[config.mk]
export PLATFORM = asap7
export DESIGN_NAME = busca_instrucao
export DESIGN_NICKNAME = d
export VERILOG_FILES = /design/src/rtl/pacote_processador.sv /design/src/rtl/contador_programa.sv /design/src/rtl/busca_instrucao.sv
export SDC_FILE = /design/constraint.sdc
export NUM_CORES = 1
export LEC_CHECK = 0
export BUFFER_PORTS_ARGS = -buffer_cell BUFx2_ASAP7_75t_R
export CAP_MARGIN = 20
export CORE_MARGIN = 1.5
export CORE_UTILIZATION = 50
export CORNER = BC
export DETAILED_ROUTE_END_ITERATION = 16
export GPL_ROUTABILITY_DRIVEN = 0
export PLACE_DENSITY_LB_ADDON = 0.25
export SLEW_MARGIN = 15
export SYNTH_ARGS = -nofsm -noshare
export SYNTH_HDL_FRONTEND = slang
export SYNTH_SLANG_ARGS = --single-unit
export TNS_END_PERCENT = 100
[constraint.sdc]
# times in ps, capacitances in fF
create_clock -name clock -period 530 [get_ports clock]
set_input_delay 26.5 -clock clock [delete_from_list [all_inputs] [get_ports clock]]
set_output_delay 26.5 -clock clock [all_outputs]
set_load 0.5 [all_outputs]
[src/rtl/pacote_processador.sv]
// Definitions shared by the instruction-fetch sequencer and its PC datapath.
// The opcode values must stay in step with SinalDeControle.
package pacote_processador;

    typedef enum logic [2:0] {
        FETCH      = 3'd0,
        DECODE     = 3'd1,
        EXEC       = 3'd2,
        ESPERA_MEM = 3'd3,
        PARADO     = 3'd4
    } estado_t;

    typedef enum logic [1:0] {
        PC_HOLD = 2'd0,
        PC_INC  = 2'd1,
        PC_LOAD = 2'd2,
        PC_REL  = 2'd3
    } pc_sel_t;

    localparam int OP_MSB  = 15;
    localparam int OP_LSB  = 12;
    localparam int RS_MSB  = 11;
    localparam int RS_LSB  = 8;
    localparam int RT_MSB  = 7;
    localparam int RT_LSB  = 4;
    localparam int IMM_MSB = 3;
    localparam int IMM_LSB = 0;

    localparam logic [3:0] OP_ADD  = 4'h0;
    localparam logic [3:0] OP_ADDI = 4'h1;
    localparam logic [3:0] OP_LW   = 4'h2;
    localparam logic [3:0] OP_SW   = 4'h3;
    localparam logic [3:0] OP_BEQ  = 4'h4;
    localparam logic [3:0] OP_J    = 4'h5;
    localparam logic [3:0] OP_HALT = 4'hF;

endpackage

[src/rtl/contador_programa.sv]
// Program counter: hold, increment, absolute load or PC-relative branch.
// All arithmetic wraps modulo 2^PC_WIDTH.
module contador_programa
    import pacote_processador::*;
#(
    parameter int                  PC_WIDTH = 8,
    parameter logic [PC_WIDTH-1:0] RESET_PC = '0
) (
    input  logic                clock,
    input  logic                reset,
    input  pc_sel_t             sel,
    input  logic [PC_WIDTH-1:0] alvo,
    input  logic [3:0]          desloc,
    output logic [PC_WIDTH-1:0] pc
);

    localparam logic [PC_WIDTH-1:0] UM = PC_WIDTH'(1);

    logic [PC_WIDTH-1:0] desloc_ext;

    assign desloc_ext = PC_WIDTH'($signed(desloc));

    always_ff @(posedge clock) begin
        if (!reset) begin
            pc <= RESET_PC;
        end else begin
            case (sel)
                PC_HOLD: pc <= pc;
                PC_INC:  pc <= pc + UM;
                PC_LOAD: pc <= alvo;
                PC_REL:  pc <= pc + UM + desloc_ext;
            endcase
        end
    end

endmodule

[src/rtl/busca_instrucao.sv]
// Instruction fetch/sequencer: fetches over req/ack, holds IR, drives the
// control decoder and steps PC through FETCH/DECODE/EXEC until Halt.
//
// state      | meaning
// FETCH      | imem_req high, waiting for imem_ack to load IR
// DECODE     | one cycle so the clocked decoder can register its outputs
// EXEC       | decoder outputs sampled, PC updated, instr_valid high
// ESPERA_MEM | waiting for dmem_done after a load/store
// PARADO     | halted; only reset leaves this state
module busca_instrucao
    import pacote_processador::*;
#(
    parameter int                  PC_WIDTH    = 8,
    parameter int                  INSTR_WIDTH = 16,
    parameter logic [PC_WIDTH-1:0] RESET_PC    = '0
) (
    input  logic                   clock,
    input  logic                   reset,
    output logic                   imem_req,
    output logic [PC_WIDTH-1:0]    imem_addr,
    input  logic                   imem_ack,
    input  logic [INSTR_WIDTH-1:0] imem_data,
    output logic [3:0]             OpCode,
    output logic [3:0]             campo_rs,
    output logic [3:0]             campo_rt,
    output logic [3:0]             campo_imm,
    input  logic                   Halt,
    input  logic                   Salto,
    input  logic                   Beq,
    input  logic                   LerMem,
    input  logic                   EscMem,
    input  logic                   zero,
    input  logic                   dmem_done,
    output logic [PC_WIDTH-1:0]    pc,
    output logic                   instr_valid,
    output logic                   halted
);

    estado_t                estado;
    logic [INSTR_WIDTH-1:0] ir;
    pc_sel_t                pc_sel;

    assign OpCode    = ir[OP_MSB:OP_LSB];
    assign campo_rs  = ir[RS_MSB:RS_LSB];
    assign campo_rt  = ir[RT_MSB:RT_LSB];
    assign campo_imm = ir[IMM_MSB:IMM_LSB];
    assign imem_addr = pc;

    always_comb begin
        pc_sel = PC_HOLD;
        if (estado == EXEC && !Halt) begin
            if (Salto)
                pc_sel = PC_LOAD;
            else if (Beq && zero)
                pc_sel = PC_REL;
            else
                pc_sel = PC_INC;
        end
    end

    contador_programa #(
        .PC_WIDTH (PC_WIDTH),
        .RESET_PC (RESET_PC)
    ) u_contador_programa (
        .clock  (clock),
        .reset  (reset),
        .sel    (pc_sel),
        .alvo   (PC_WIDTH'(ir[RT_MSB:IMM_LSB])),
        .desloc (ir[IMM_MSB:IMM_LSB]),
        .pc     (pc)
    );

    // imem_req is registered, so every transition into FETCH raises it directly;
    // an ack is only accepted while the request is actually on the bus.
    always_ff @(posedge clock) begin
        if (!reset) begin
            estado      <= FETCH;
            ir          <= '0;
            imem_req    <= 1'b0;
            instr_valid <= 1'b0;
            halted      <= 1'b0;
        end else begin
            instr_valid <= 1'b0;
            case (estado)
                FETCH: begin
                    if (imem_req && imem_ack) begin
                        ir       <= imem_data;
                        imem_req <= 1'b0;
                        estado   <= DECODE;
                    end else begin
                        imem_req <= 1'b1;
                    end
                end
                DECODE: begin
                    instr_valid <= 1'b1;
                    estado      <= EXEC;
                end
                EXEC: begin
                    if (Halt) begin
                        halted <= 1'b1;
                        estado <= PARADO;
                    end else if (LerMem || EscMem) begin
                        estado <= ESPERA_MEM;
                    end else begin
                        imem_req <= 1'b1;
                        estado   <= FETCH;
                    end
                end
                ESPERA_MEM: begin
                    if (dmem_done) begin
                        imem_req <= 1'b1;
                        estado   <= FETCH;
                    end
                end
                PARADO: begin
                    imem_req <= 1'b0;
                    halted   <= 1'b1;
                end
                default: begin
                    imem_req <= 1'b0;
                    estado   <= FETCH;
                end
            endcase
        end
    end

endmodule

[After elaboration in Yosys (flattened, before gate mapping)]
Cells that the tools add are included.
Word-level totals
  flip-flop bits (word level): 30
  bits of input ports: 26
  word-level logic and storage cells: 51
  output and inout port bits: 35
Cells by class
  add/sub/neg operators: 2
  reductions and logical operators: 12
  equality and inequality tests: 12
  bitwise gates (word level): 2
  mux-type cells: 17
Operators by type and width (count)
  $pmux 8 s3: 1
  $pmux 3 s5: 1
  $ne 2x2->1 const B: 5
  $mux 3: 3
  $add 8x1->8 const B: 1
  $add 8x8->8: 1
  $mux 2: 4
  $eq 3x2->1 const B: 2
  $mux 1: 6
  $eq 2x2->1 const B: 2
  $pmux 1 s4: 1
  $reduce_and 2->1: 2
  $reduce_and 4->1: 1
  $eq 3x1->1 const B: 1
  $eq 3x3->1 const B: 1
  $logic_and 1x1->1: 3
  $logic_not 3->1: 1
  $reduce_and 3->1: 1
  $eq 2x1->1 const B: 1
  $logic_not 2->1: 1
  $not 1->1: 2
  $pmux 1 s2: 1
  $reduce_bool 2->1: 1
  $logic_not 1->1: 1
  $logic_or 1x1->1: 1

[Logic depth before layout (Yosys ltp)]
Gate-level depths: netlist of run 1.
  depth in word-level cells: 6
  mapped depth: 12
  gate-level depth less buffers: 11

[Modules after synthesis]
A second synthesis of run 1 with hierarchy kept.
Second synthesis, totals
  cells, all modules: 256
  area, all modules: 30.735 µm²
Modules (own cells, without submodules)
  contador_programa: area each 16.198 µm², instances 1, cells each 137, seq. area each 2.333 µm²
  busca_instrucao: area each 14.536 µm², instances 1, cells each 119, seq. area each 6.415 µm²

[Worst setup path after synthesis of run 1]
Ideal clock, no wire load.
  path type: reg-to-reg
  from: register u_contador_programa.pc[1]
  to: register u_contador_programa.pc[7]
  arrival time: 268.8 ps
  slack: 246.1 ps
  required time: 515.0 ps
  library setup time: 15.0 ps
  stages on the path, launching flop included: 10
  path buffers: 0
  period minus slack after synthesis: 283.9 ps
  cell sequence: DFFHQNx1 > XOR2x2 > FAx1 > FAx1 > OR3x2 > OA211x2 > OR4x1 > AND2x2 > XNOR2x1 > OA21x2
Between the ends
  word-level cells in the longest chain between the ends: 3
RTL lines
  start, declared: line contador_programa.sv:14  | output logic [PC_WIDTH-1:0] pc
  start signal, assigned: line contador_programa.sv:28  | PC_HOLD: pc <= pc;
  start signal, assigned: line contador_programa.sv:29  | PC_INC: pc <= pc + UM;
  start signal, assigned: line contador_programa.sv:30  | PC_LOAD: pc <= alvo;
  $add 8x1->8 (*): line contador_programa.sv:29, contador_programa.sv:31
  $add 8x8->8: line contador_programa.sv:31  | PC_REL: pc <= pc + UM + desloc_ext;
  $pmux 8 s3 (*): line contador_programa.sv:27  | case (sel)
Every way passes the cells marked *; elsewhere a longest branch is shown, timed or not.
A chain may end at the register's enable or synchronous reset.

[Worst setup path in the final report of run 1]
  from: register u_contador_programa.pc[0]
  to: register u_contador_programa.pc[7]
The elaborated chain is that of the path after synthesis.

==> results of run 1 <==
worst min-delay path by stage:
stage | to | slack, ps
detailed placement | ir[13] | 49
finish | ir[12] | 6
CTS | ir[13] | 6
floorplan | ir[0] | 38
global route | ir[0] | 5
global placement | ir[13] | 49
layout by cell type, fill, tap and decap left out, types with 6 or more instances in the layout:
cell / synthesis / routed
OA211x2: 21 / 21
NAND2x1: 11 / 11
AO21x1: 29 / 29
BUFx2: 18 / 65
OR4x1: 6 / 6
OA21x2: 23 / 23
XNOR2x2: 8 / 8
INVx1: 37 / 37
AND3x1: 7 / 7
DFFHQNx1: 30 / 30
AND2x2: 9 / 9
cell type report:
| type | count | share of cell area |
|---|---|---|
| Clock buffer | 8 | 0.0340 |
| Inverter | 38 | 0.0500 |
| Multi-Input combinational cell | 151 | 0.482 |
| Sequential cell | 30 | 0.258 |
| Tap cell | 54 | 0.0465 |
| Timing Repair Buffer | 60 | 0.129 |
registers in the layout, indices dropped and copies added, names as in the netlist:
register,cells
ir,16
u_contador_programa.pc,8
estado,3
halted,1
imem_req,1
instr_valid,1
power by group through the flow:
stage	combinational, mW	clock (mW)	sequential [mW]
floorplan	0.192	0	0.148
finish	0.208	0.0872	0.160
global route	0.218	0.0898	0.163
detailed placement	0.208	0	0.164
global placement	0.207	0	0.164
CTS	0.209	0.0876	0.160
stage by stage:
stage,setup slack [ps],cell area [um^2],hold WS [ps],util
2_1_floorplan,246,28.6,37.6,-
3_3_place_gp,232,32.7,48.9,0.598
3_5_place_dp,229,32.7,49.0,0.598
4_1_cts,229,33.9,5.90,0.619
5_1_grt,221,33.9,4.51,0.619
6_report,227,33.9,6.28,0.619
layer usage:
metal / GRT usage / wire, um
M4: 0.0279 / 60
M7: 0 / 0
M6: 0 / 0
M5: 0.0281 / 37
M3: 0.133 / 291
M2: 0.141 / 235
logic make-up (layout without fill, tap and decap cells):
group	count (synthesis)	count (layout)	share of synthesized area
AOI/OAI and AO/OA	83	83	0.302
xor gates and xnor gates	12	12	0.0687
adders and majority gates	4	4	0.0234
buffers and inverters	60	106	0.125
DFF	30	30	0.305
and+or+nand+nor	52	52	0.175
critical path, stage by stage, from the launching register on:
cell,delay (ps)
DFFHQNx1,59
XOR2x2,37
FAx1,30
FAx1,44
INVx1,24
OR5x1,36
INVx1,7
OR4x1,11
AND2x2,16
XNOR2x1,15
OA21x2,16
==> results.sh, run 1 <==
export IMPL_yosys_warnings=1
export IMPL_hpwl_um=470
export IMPL_seq_power_share=0.352
export IMPL_p_leak_nw=22.9
export IMPL_synth_most_common_cell="INVx1"
export IMPL_r2r_slack_ps=227
export IMPL_synth_largest_area_cell="DFFHQNx1"
export IMPL_hold_buffers=0
export IMPL_core_um2=54.7
export IMPL_diodes=0
export IMPL_clkTransAtPathRegs_ps=24
export IMPL_num_nets_final=314
export IMPL_path_max_fanout=8
export IMPL_max_freq_ghz=3.30
export IMPL_slew_headroom=0.591
export IMPL_grtUsageTotal=0.0676
export IMPL_yosysSeqAreaShare=0.305
export IMPL_timing_rr_start="u_contador_programa.pc[0]"
export IMPL_hold_class="input port to flop"
export IMPL_fin_crit_sh=0.573
export IMPL_max_vdd_ir_drop_v=0.00238
export IMPL_drc=0
export IMPL_crit_start="u_contador_programa.pc[0]"
export IMPL_crit_end="u_contador_programa.pc[7]"
export IMPL_switchingPower_mw=0.152
export IMPL_skew_ps=3.67
export IMPL_synth_top_area_share=0.305
export IMPL_crit_type="flop to flop"
export IMPL_clockRootBuffer="BUFx2"
export IMPL_cts_tree="done"
export IMPL_holdCritStartpoint="imem_data[12]"
export IMPL_num_fill_cells=320
export IMPL_routed_wl_um=624
export IMPL_synth_area_um2=28.7
export IMPL_portBuffers=60
export IMPL_grt_max_degree=31
export IMPL_cts_setup_buffers=0
export IMPL_status="completed"
export IMPL_cts_sinks=30
export IMPL_fp_dieW_um=10.6
export IMPL_maxCapViolations=0
export IMPL_power_frac_comb=0.457
export IMPL_rsz0062_at_grt="no"
export IMPL_die_area_um2=112
export IMPL_io_pins=61
export IMPL_die_h_um=10.6
export IMPL_worstSetupStartpointType="flop"
export IMPL_finalHoldViolCount=0
export IMPL_cts_buffers=5
export IMPL_initial_core_util=0.524
export IMPL_via_count=2330
export IMPL_synth_cell_type_count=31
export IMPL_cts_resized=0
export IMPL_drv_slew=0
export IMPL_end_kind="flop"
export IMPL_drtPass1Iterations=4
export IMPL_worst_ep_arrival_time_ps=333
export IMPL_synth_async_reset_ratio=0
export IMPL_synth_area_leaders="DFFHQNx1 31%, AO21x1 8.9%, OA211x2 8.5%"
export IMPL_grt_overflow_total=0
export IMPL_area_growth_pct=18.2
export IMPL_netlist_instances=241
export IMPL_drt_iter0_drc=59
export IMPL_std_cell_rows=27
export IMPL_wl_per_cell_um=1.83
export IMPL_power_clock_fraction=0.192
export IMPL_ant_nets=0
export IMPL_cts_max_path_buffers=2
export IMPL_synth_commonest_cells="37 x INVx1, 30 x DFFHQNx1, 29 x AO21x1"
export IMPL_swShare=0.334
export IMPL_ys_ff_latch=30
export IMPL_synth_ff_type="DFFHQNx1"
export IMPL_whs_path_depth=2
export IMPL_tightest_slew_ps=131
export IMPL_grt_pass1_wl_um=983
export IMPL_grt_pass1_vias=2206
export IMPL_p_total_mw=0.455
export IMPL_dp_cells=333
export IMPL_multi_input_area_um2=16.3
export IMPL_synthesis_nets=269
export IMPL_drive_gt1_frac=0.481
export IMPL_avgSynthCellArea_um2=0.119
export IMPL_setup_tns_final_ps=0
export IMPL_fin_cells=341
export IMPL_p_int_mw=0.303
export IMPL_regArea_um2=8.75
export IMPL_cts_max_level=2
export IMPL_clock_latency_ps=38
export IMPL_rr_endpoint="u_contador_programa.pc[7]"
export IMPL_power_density_mw_per_mm2=13500
export IMPL_cp_required_ps=559
export IMPL_detail_route_vias_per_cell=6.83
export IMPL_setup_viol=0
export IMPL_reg2regPathDepth=10
export IMPL_period_needed_ps=303
Note: power is estimated with default switching activity, not from simulation.
==> run 2, diff against run 1 <==
--- a/config.mk
+++ b/config.mk
@@ -5,10 +5,11 @@
 export SDC_FILE = /design/constraint.sdc
 export NUM_CORES = 1
 export LEC_CHECK = 0
+export ABC_AREA = 1
 export BUFFER_PORTS_ARGS = -buffer_cell BUFx2_ASAP7_75t_R
 export CAP_MARGIN = 20
 export CORE_MARGIN = 1.5
-export CORE_UTILIZATION = 50
+export CORE_UTILIZATION = 48
 export CORNER = BC
 export DETAILED_ROUTE_END_ITERATION = 16
 export GPL_ROUTABILITY_DRIVEN = 0
==> constraint.sdc (replaced) <==
# times in ps, capacitances in fF
create_clock -name clock -period 240 [get_ports clock]
set_input_delay 12 -clock clock [delete_from_list [all_inputs] [get_ports clock]]
set_output_delay 12 -clock clock [all_outputs]
set_load 0.5 [all_outputs]
==> results.sh, run 2 <==
export IMPL_finalHoldViolCount=0
export IMPL_grt_overflow_total=0
export IMPL_m4_usage=0.0319
export IMPL_biggestRegsByFlops="ir: 16 flops, u_contador_programa.pc: 8 flops, estado: 3 flops"
export IMPL_period_needed_ps=234
export IMPL_dr_wl_m4_um=56
export IMPL_timing_rr_start="u_contador_programa.pc[0]"
export IMPL_worstSetupStartpointType="flop"
export IMPL_final_common_cell="BUFx2"
export IMPL_r2r_slack_ps=6
export IMPL_detail_route_vias_per_cell=5.99
export IMPL_path_max_fanout=4
export IMPL_maxCapViolations=0
export IMPL_final_cell_mix="82 x BUFx2, 48 x INVx1, 32 x NAND2x1"
export IMPL_std_cell_rows=28
export IMPL_final_cell_area_um2=36.7
export IMPL_m3WireLength_um=286
export IMPL_synth_largest_area_cell="DFFHQNx1"
export IMPL_rr_endpoint="u_contador_programa.pc[5]"
export IMPL_m2_usage=0.135
export IMPL_synth_most_common_cell="INVx1"
export IMPL_diodes=0
export IMPL_slew_headroom=0.791
export IMPL_tightest_slew_ps=66.9
export IMPL_worst_slack_ps=6.42
export IMPL_cp_slowest_stage_delay_ps=50
export IMPL_grt_pass1_wl_um=941
export IMPL_skew_ps=2.62
export IMPL_fin_crit_sh=0.973
export IMPL_synth_ff_type="DFFHQNx1"
export IMPL_cts_max_path_buffers=2
export IMPL_routed_wl_um=591
export IMPL_path_delay_family="XOR/XNOR gates"
export IMPL_grt_max_degree=28
export IMPL_synth_area_leaders="DFFHQNx1 31%, NAND2x1 9.9%, INVx1 7.4%"
export IMPL_max_flop_register="ir"
export IMPL_slowest_stage="DFFHQNx2"
export IMPL_power_density_mw_per_mm2=26100
export IMPL_ant_nets=0
export IMPL_cts_sinks=30
export IMPL_clock_latency_ps=38
export IMPL_crit_buf_inv=2
export IMPL_synth_cell_type_count=27
export IMPL_grtUsageTotal=0.0645
export IMPL_netlist_instances=241
export IMPL_die_area_um2=114
export IMPL_status="completed"
export IMPL_wl_m2_um=214
export IMPL_end_kind="flop"
export IMPL_largest_reg_flops=16
export IMPL_drive_gt1_frac=0.480
export IMPL_setup_viol=0
export IMPL_rsz0062_at_grt="yes"
export IMPL_synth_area_um2=28.3
export IMPL_ys_ff_latch=30
export IMPL_clkTransAtPathRegs_ps=26
export IMPL_drtPass1Iterations=6
export IMPL_avgSynthCellArea_um2=0.117
export IMPL_core_um2=58.0
export IMPL_max_freq_ghz=4.28
export IMPL_cts_max_level=2
export IMPL_synth_async_reset_ratio=0
export IMPL_holdCritStartpoint="Salto"
export IMPL_post_place_ws_ps=3.25
export IMPL_worst_ep_arrival_time_ps=266
export IMPL_cp_required_ps=272
export IMPL_cts_buffers=5
export IMPL_io_pins=61
export IMPL_die_h_um=10.7
export IMPL_crit_type="flop to flop"
export IMPL_hold_end="u_contador_programa.pc[7]"
export IMPL_holdWs_ps=0.985
export IMPL_portBuffers=60
export IMPL_grt_util_m3=0.123
export IMPL_top_usage_layer="M2"
export IMPL_max_vdd_ir_drop_v=0.00507
export IMPL_wl_per_cell_um=1.56
export IMPL_initial_core_util=0.488
export IMPL_hpwl_um=459
export IMPL_clockRootBuffer="BUFx2"
export IMPL_yosysSeqAreaShare=0.309
export IMPL_path_cells="BUFx6f, NOR2x2, XOR2x2, FAx1, INVx1, NOR3x1, AOI21x1, XOR2x2, NOR2x1, OA21x2"
export IMPL_whs_path_depth=3
export IMPL_synth_commonest_cells="48 x INVx1, 32 x NAND2x1, 30 x DFFHQNx1"
export IMPL_reg2regPathDepth=10
export IMPL_path_common_cell="XOR2x2"
export IMPL_hold_class="input port to flop"
export IMPL_cts_tree="done"
export IMPL_num_nets_final=350
export IMPL_dpl_cell_area_um2=34.0
export IMPL_yosys_warnings=1
export IMPL_grt_pass1_vias=2134
export IMPL_drc=0
export IMPL_synth_top_area_share=0.309
export IMPL_synthesis_nets=269
export IMPL_p_leak_nw=24.3
export IMPL_via_count=2271
export IMPL_drt_iter0_drc=41
export IMPL_fp_dieW_um=10.7
export IMPL_area_growth_pct=29.8
export IMPL_drv_slew=0
run 2: changes by cell type in the layout (fill, tap and decap cells not counted), moves of 5 or more:
cell	delta
BUFx2	+17
OR4x1	-5
BUFx3	+12
XNOR2x2	-8
NAND2x1	+21
INVx1	+11
OAI21x1	+5
INVx2	+6
AO21x1	-20
AOI21x1	+11
OA21x2	-10
XOR2x2	+7
NOR2x1	+7
run 2: logic make-up after synthesis:
logic type	Yosys count	share of synthesized area
AOI/OAI and AO/OA	64	0.260
DFF	30	0.309
xor gates and xnor gates	10	0.0577
and+or+nand+nor	64	0.227
buffers and inverters	70	0.128
adders and majority gates	3	0.0191
run 2: how the worst max path moves through the flow:
stage                                         start  cells past startpoint                   endpoint
final                     u_contador_programa.pc[0]                     10  u_contador_programa.pc[5]
after global placement    u_contador_programa.pc[0]                     10  u_contador_programa.pc[5]
after detailed placement  u_contador_programa.pc[0]                     10  u_contador_programa.pc[5]
after CTS                 u_contador_programa.pc[0]                     10  u_contador_programa.pc[5]
after global routing      u_contador_programa.pc[0]                     10  u_contador_programa.pc[5]
after floorplan           u_contador_programa.pc[0]                     10  u_contador_programa.pc[5]
run 2: metal layers:
layer	vias to the layer above	share of wire
M7	-	0
M6	0	0
M5	0	0.056
M4	36	0.095
M3	120	0.48
M2	1199	0.36
M1	916	-
run 2: cell type report:
type                    instances  area, um^2
inverters                      54        2.45
clock buffers                   7        1.04
repair buffers                 90        6.81
clock inverters                 1       0.102
flip-flops and latches         30        8.76
fillers                       346        21.2
well taps                      56        1.63
multi-input cells             141        16.0
run 2: stage by stage:
stage / utilization / power [mW] / cells / TNS [ps]
2_1_floorplan: - / 0.672 / 241 / 0
3_3_place_gp: 0.587 / 0.762 / 351 / 0
3_5_place_dp: 0.587 / 0.765 / 351 / 0
4_1_cts: 0.628 / 0.961 / 376 / 0
5_1_grt: 0.634 / 0.994 / 379 / -1.27
6_report: 0.634 / 0.960 / 379 / 0
run 2: power breakdown:
part / internal (mW) / switching (mW)
Clock: 0.115 / 0.0796
Combinational: 0.232 / 0.218
Sequential: 0.276 / 0.0400
Total: 0.623 / 0.337
run 2: what timing repair did:
item,4_1_cts,5_1_grt
hold buffers,17,0
endpoints found under the hold margin,17,0
setup buffers,0,3
setup endpoints to repair,0,2
resized for setup,0,2
run 2: worst reg2reg max path: cells and delay by family (launching register included):
family	cells	stage delay (ps)
compound gates	2	33
xor+xnor	2	56
fa+ha+maj	1	19
buf+inv	2	33
flops	1	50
simple gates	3	37
==> run 3, diff against run 2 <==
--- a/config.mk
+++ b/config.mk
@@ -5,13 +5,13 @@
 export SDC_FILE = /design/constraint.sdc
 export NUM_CORES = 1
 export LEC_CHECK = 0
-export ABC_AREA = 1
-export BUFFER_PORTS_ARGS = -buffer_cell BUFx2_ASAP7_75t_R
+export ABC_AREA = 0
 export CAP_MARGIN = 20
 export CORE_MARGIN = 1.5
-export CORE_UTILIZATION = 48
+export CORE_UTILIZATION = 50
 export CORNER = BC
 export DETAILED_ROUTE_END_ITERATION = 16
+export DONT_BUFFER_PORTS = 1
 export GPL_ROUTABILITY_DRIVEN = 0
 export PLACE_DENSITY_LB_ADDON = 0.25
 export SLEW_MARGIN = 15
==> results.sh, run 3 (synthesis results as in run 1) <==
export IMPL_status="finished, violations left"
export IMPL_failed_checks="setup timing"
export IMPL_grt_pass1_wl_um=1060
export IMPL_maxCapViolations=0
export IMPL_cts_buffers=5
export IMPL_crit_type="flop to flop"
export IMPL_grt_overflow_total=0
export IMPL_m3WireLength_um=330
export IMPL_drive_gt1_frac=0.502
export IMPL_max_vdd_ir_drop_v=0.00594
export IMPL_clock_latency_ps=37
export IMPL_timing_rr_start="u_contador_programa.pc[1]"
export IMPL_worst_slack_ps=-14.1
export IMPL_cts_max_level=2
export IMPL_tightest_slew_ps=79.1
export IMPL_drt_iter0_drc=38
export IMPL_die_area_um2=112
export IMPL_initial_core_util=0.524
export IMPL_cts_max_path_buffers=2
export IMPL_cp_required_ps=280
export IMPL_via_count=2347
export IMPL_fin_crit_sh=1.06
export IMPL_detail_route_vias_per_cell=6.72
export IMPL_period_needed_ps=254
export IMPL_clkTransAtPathRegs_ps=23
export IMPL_finalHoldViolCount=0
export IMPL_post_place_ws_ps=-21.0
export IMPL_grt_pass1_vias=2261
export IMPL_setup_viol=4
export IMPL_portBuffers=0
export IMPL_biggestRegsByFlops="ir: 16 flops, u_contador_programa.pc: 8 flops, estado: 3 flops"
export IMPL_final_util=0.634
export IMPL_cts_tree="done"
export IMPL_wl_m2_um=229
export IMPL_path_max_fanout=4
export IMPL_drc=0
export IMPL_skew_ps=2.89
export IMPL_io_pins=61
export IMPL_ant_nets=0
export IMPL_final_common_cell="BUFx2"
export IMPL_max_flop_register="ir"
export IMPL_rsz0062_at_grt="yes"
export IMPL_wl_per_cell_um=1.91
export IMPL_worstSetupStartpointType="flop"
export IMPL_power_density_mw_per_mm2=27500
export IMPL_worst_ep_arrival_time_ps=294
export IMPL_area_growth_pct=21.0
export IMPL_holdCritStartpoint="Salto"
export IMPL_p_leak_nw=25.3
export IMPL_dr_wl_m4_um=76
export IMPL_slew_headroom=0.753
export IMPL_num_nets_final=323
export IMPL_core_um2=54.7
export IMPL_cts_sinks=30
export IMPL_std_cell_rows=27
export IMPL_drv_slew=0
export IMPL_fp_dieW_um=10.6
export IMPL_grt_max_degree=31
export IMPL_hold_class="input port to flop"
export IMPL_hpwl_um=474
export IMPL_max_freq_ghz=3.94
export IMPL_drtPass1Iterations=4
export IMPL_end_kind="flop"
export IMPL_routed_wl_um=667
export IMPL_crit_start="u_contador_programa.pc[1]"
export IMPL_grtUsageTotal=0.0746
export IMPL_clockRootBuffer="BUFx2"
export IMPL_largest_reg_flops=16
export IMPL_final_cell_mix="48 x BUFx2, 37 x INVx1, 29 x AO21x1, 29 x DFFHQNx1, 23 x OA21x2"
export IMPL_diodes=0
export IMPL_die_h_um=10.6
run 3: cell types whose count changed in the layout (fill, tap and decap cells not counted), sizes merged, moves of 11 or more:
cell,previous run,this run
BUF,97,75
NAND2,33,11
AO21,9,29
INV,55,39
AOI21,11,0
XNOR2,0,11
run 3: repair_timing:
item,CTS,global route
endpoints found under the setup margin,4,4
pin swaps,11,7
setup buffers,3,2
resized for setup,1,6
hold endpoints to repair,30,0
hold buffers,43,0
run 3: final cells by class:
cell class / instances / area, um^2
multi-input combinational: 151 / 16.4
timing repair buffer: 69 / 5.64
sequential: 30 / 8.76
fill: 292 / 20.0
inverter: 38 / 1.69
tap: 54 / 1.57
clock buffer: 6 / 0.481
clock inverter: 1 / 0.0729
run 3: path summary, 6_finish.rpt:
check,endpoint,slack (ps),cells past startpoint
worst max-delay path,u_contador_programa.pc[3],-14,9
worst min-delay path,u_contador_programa.pc[0],2,3
worst max register to register,u_contador_programa.pc[3],-14,9
worst min register to register,imem_req,50,1
run 3: worst max-delay path, stage by stage (launching register included):
cell and delay (ps):
DFFHQNx2 48, XOR2x2 31, FAx1 22, FAx1 30, INVx1 19, BUFx3 18, OR3x1 19, OA211x2 25
OA211x2 22, AO32x1 22
run 3: metal layers:
metal | track usage | part of all wire
M2 | 0.146 | 0.34
M3 | 0.157 | 0.49
M4 | 0.0334 | 0.11
M5 | 0.0240 | 0.046
M6 | 0 | 0
M7 | 0 | 0
run 3: power breakdown:
| part | internal (mW) | leakage [nW] | switching, mW |
|---|---|---|---|
| clock | 0.0403 | 0.353 | 0.0678 |
| sequential | 0.286 | 4.95 | 0.0435 |
| combinational | 0.287 | 20.0 | 0.228 |
| total | 0.613 | 25.3 | 0.339 |
run 3: metrics by stage:
stage                     cells  setup TNS, ps  hold slack [ps]  cell area (um^2)  power (mW)
after floorplan             241          -72.7             23.1              28.7       0.750
after global placement      295          -40.1             17.1              30.3       0.789
after detailed placement    295          -48.1             17.6              30.3       0.790
after CTS                   347          -29.9            0.474              34.2       0.942
after global routing        349          -55.6          -0.0756              34.7       0.986
final                       349          -35.1             1.73              34.7       0.952
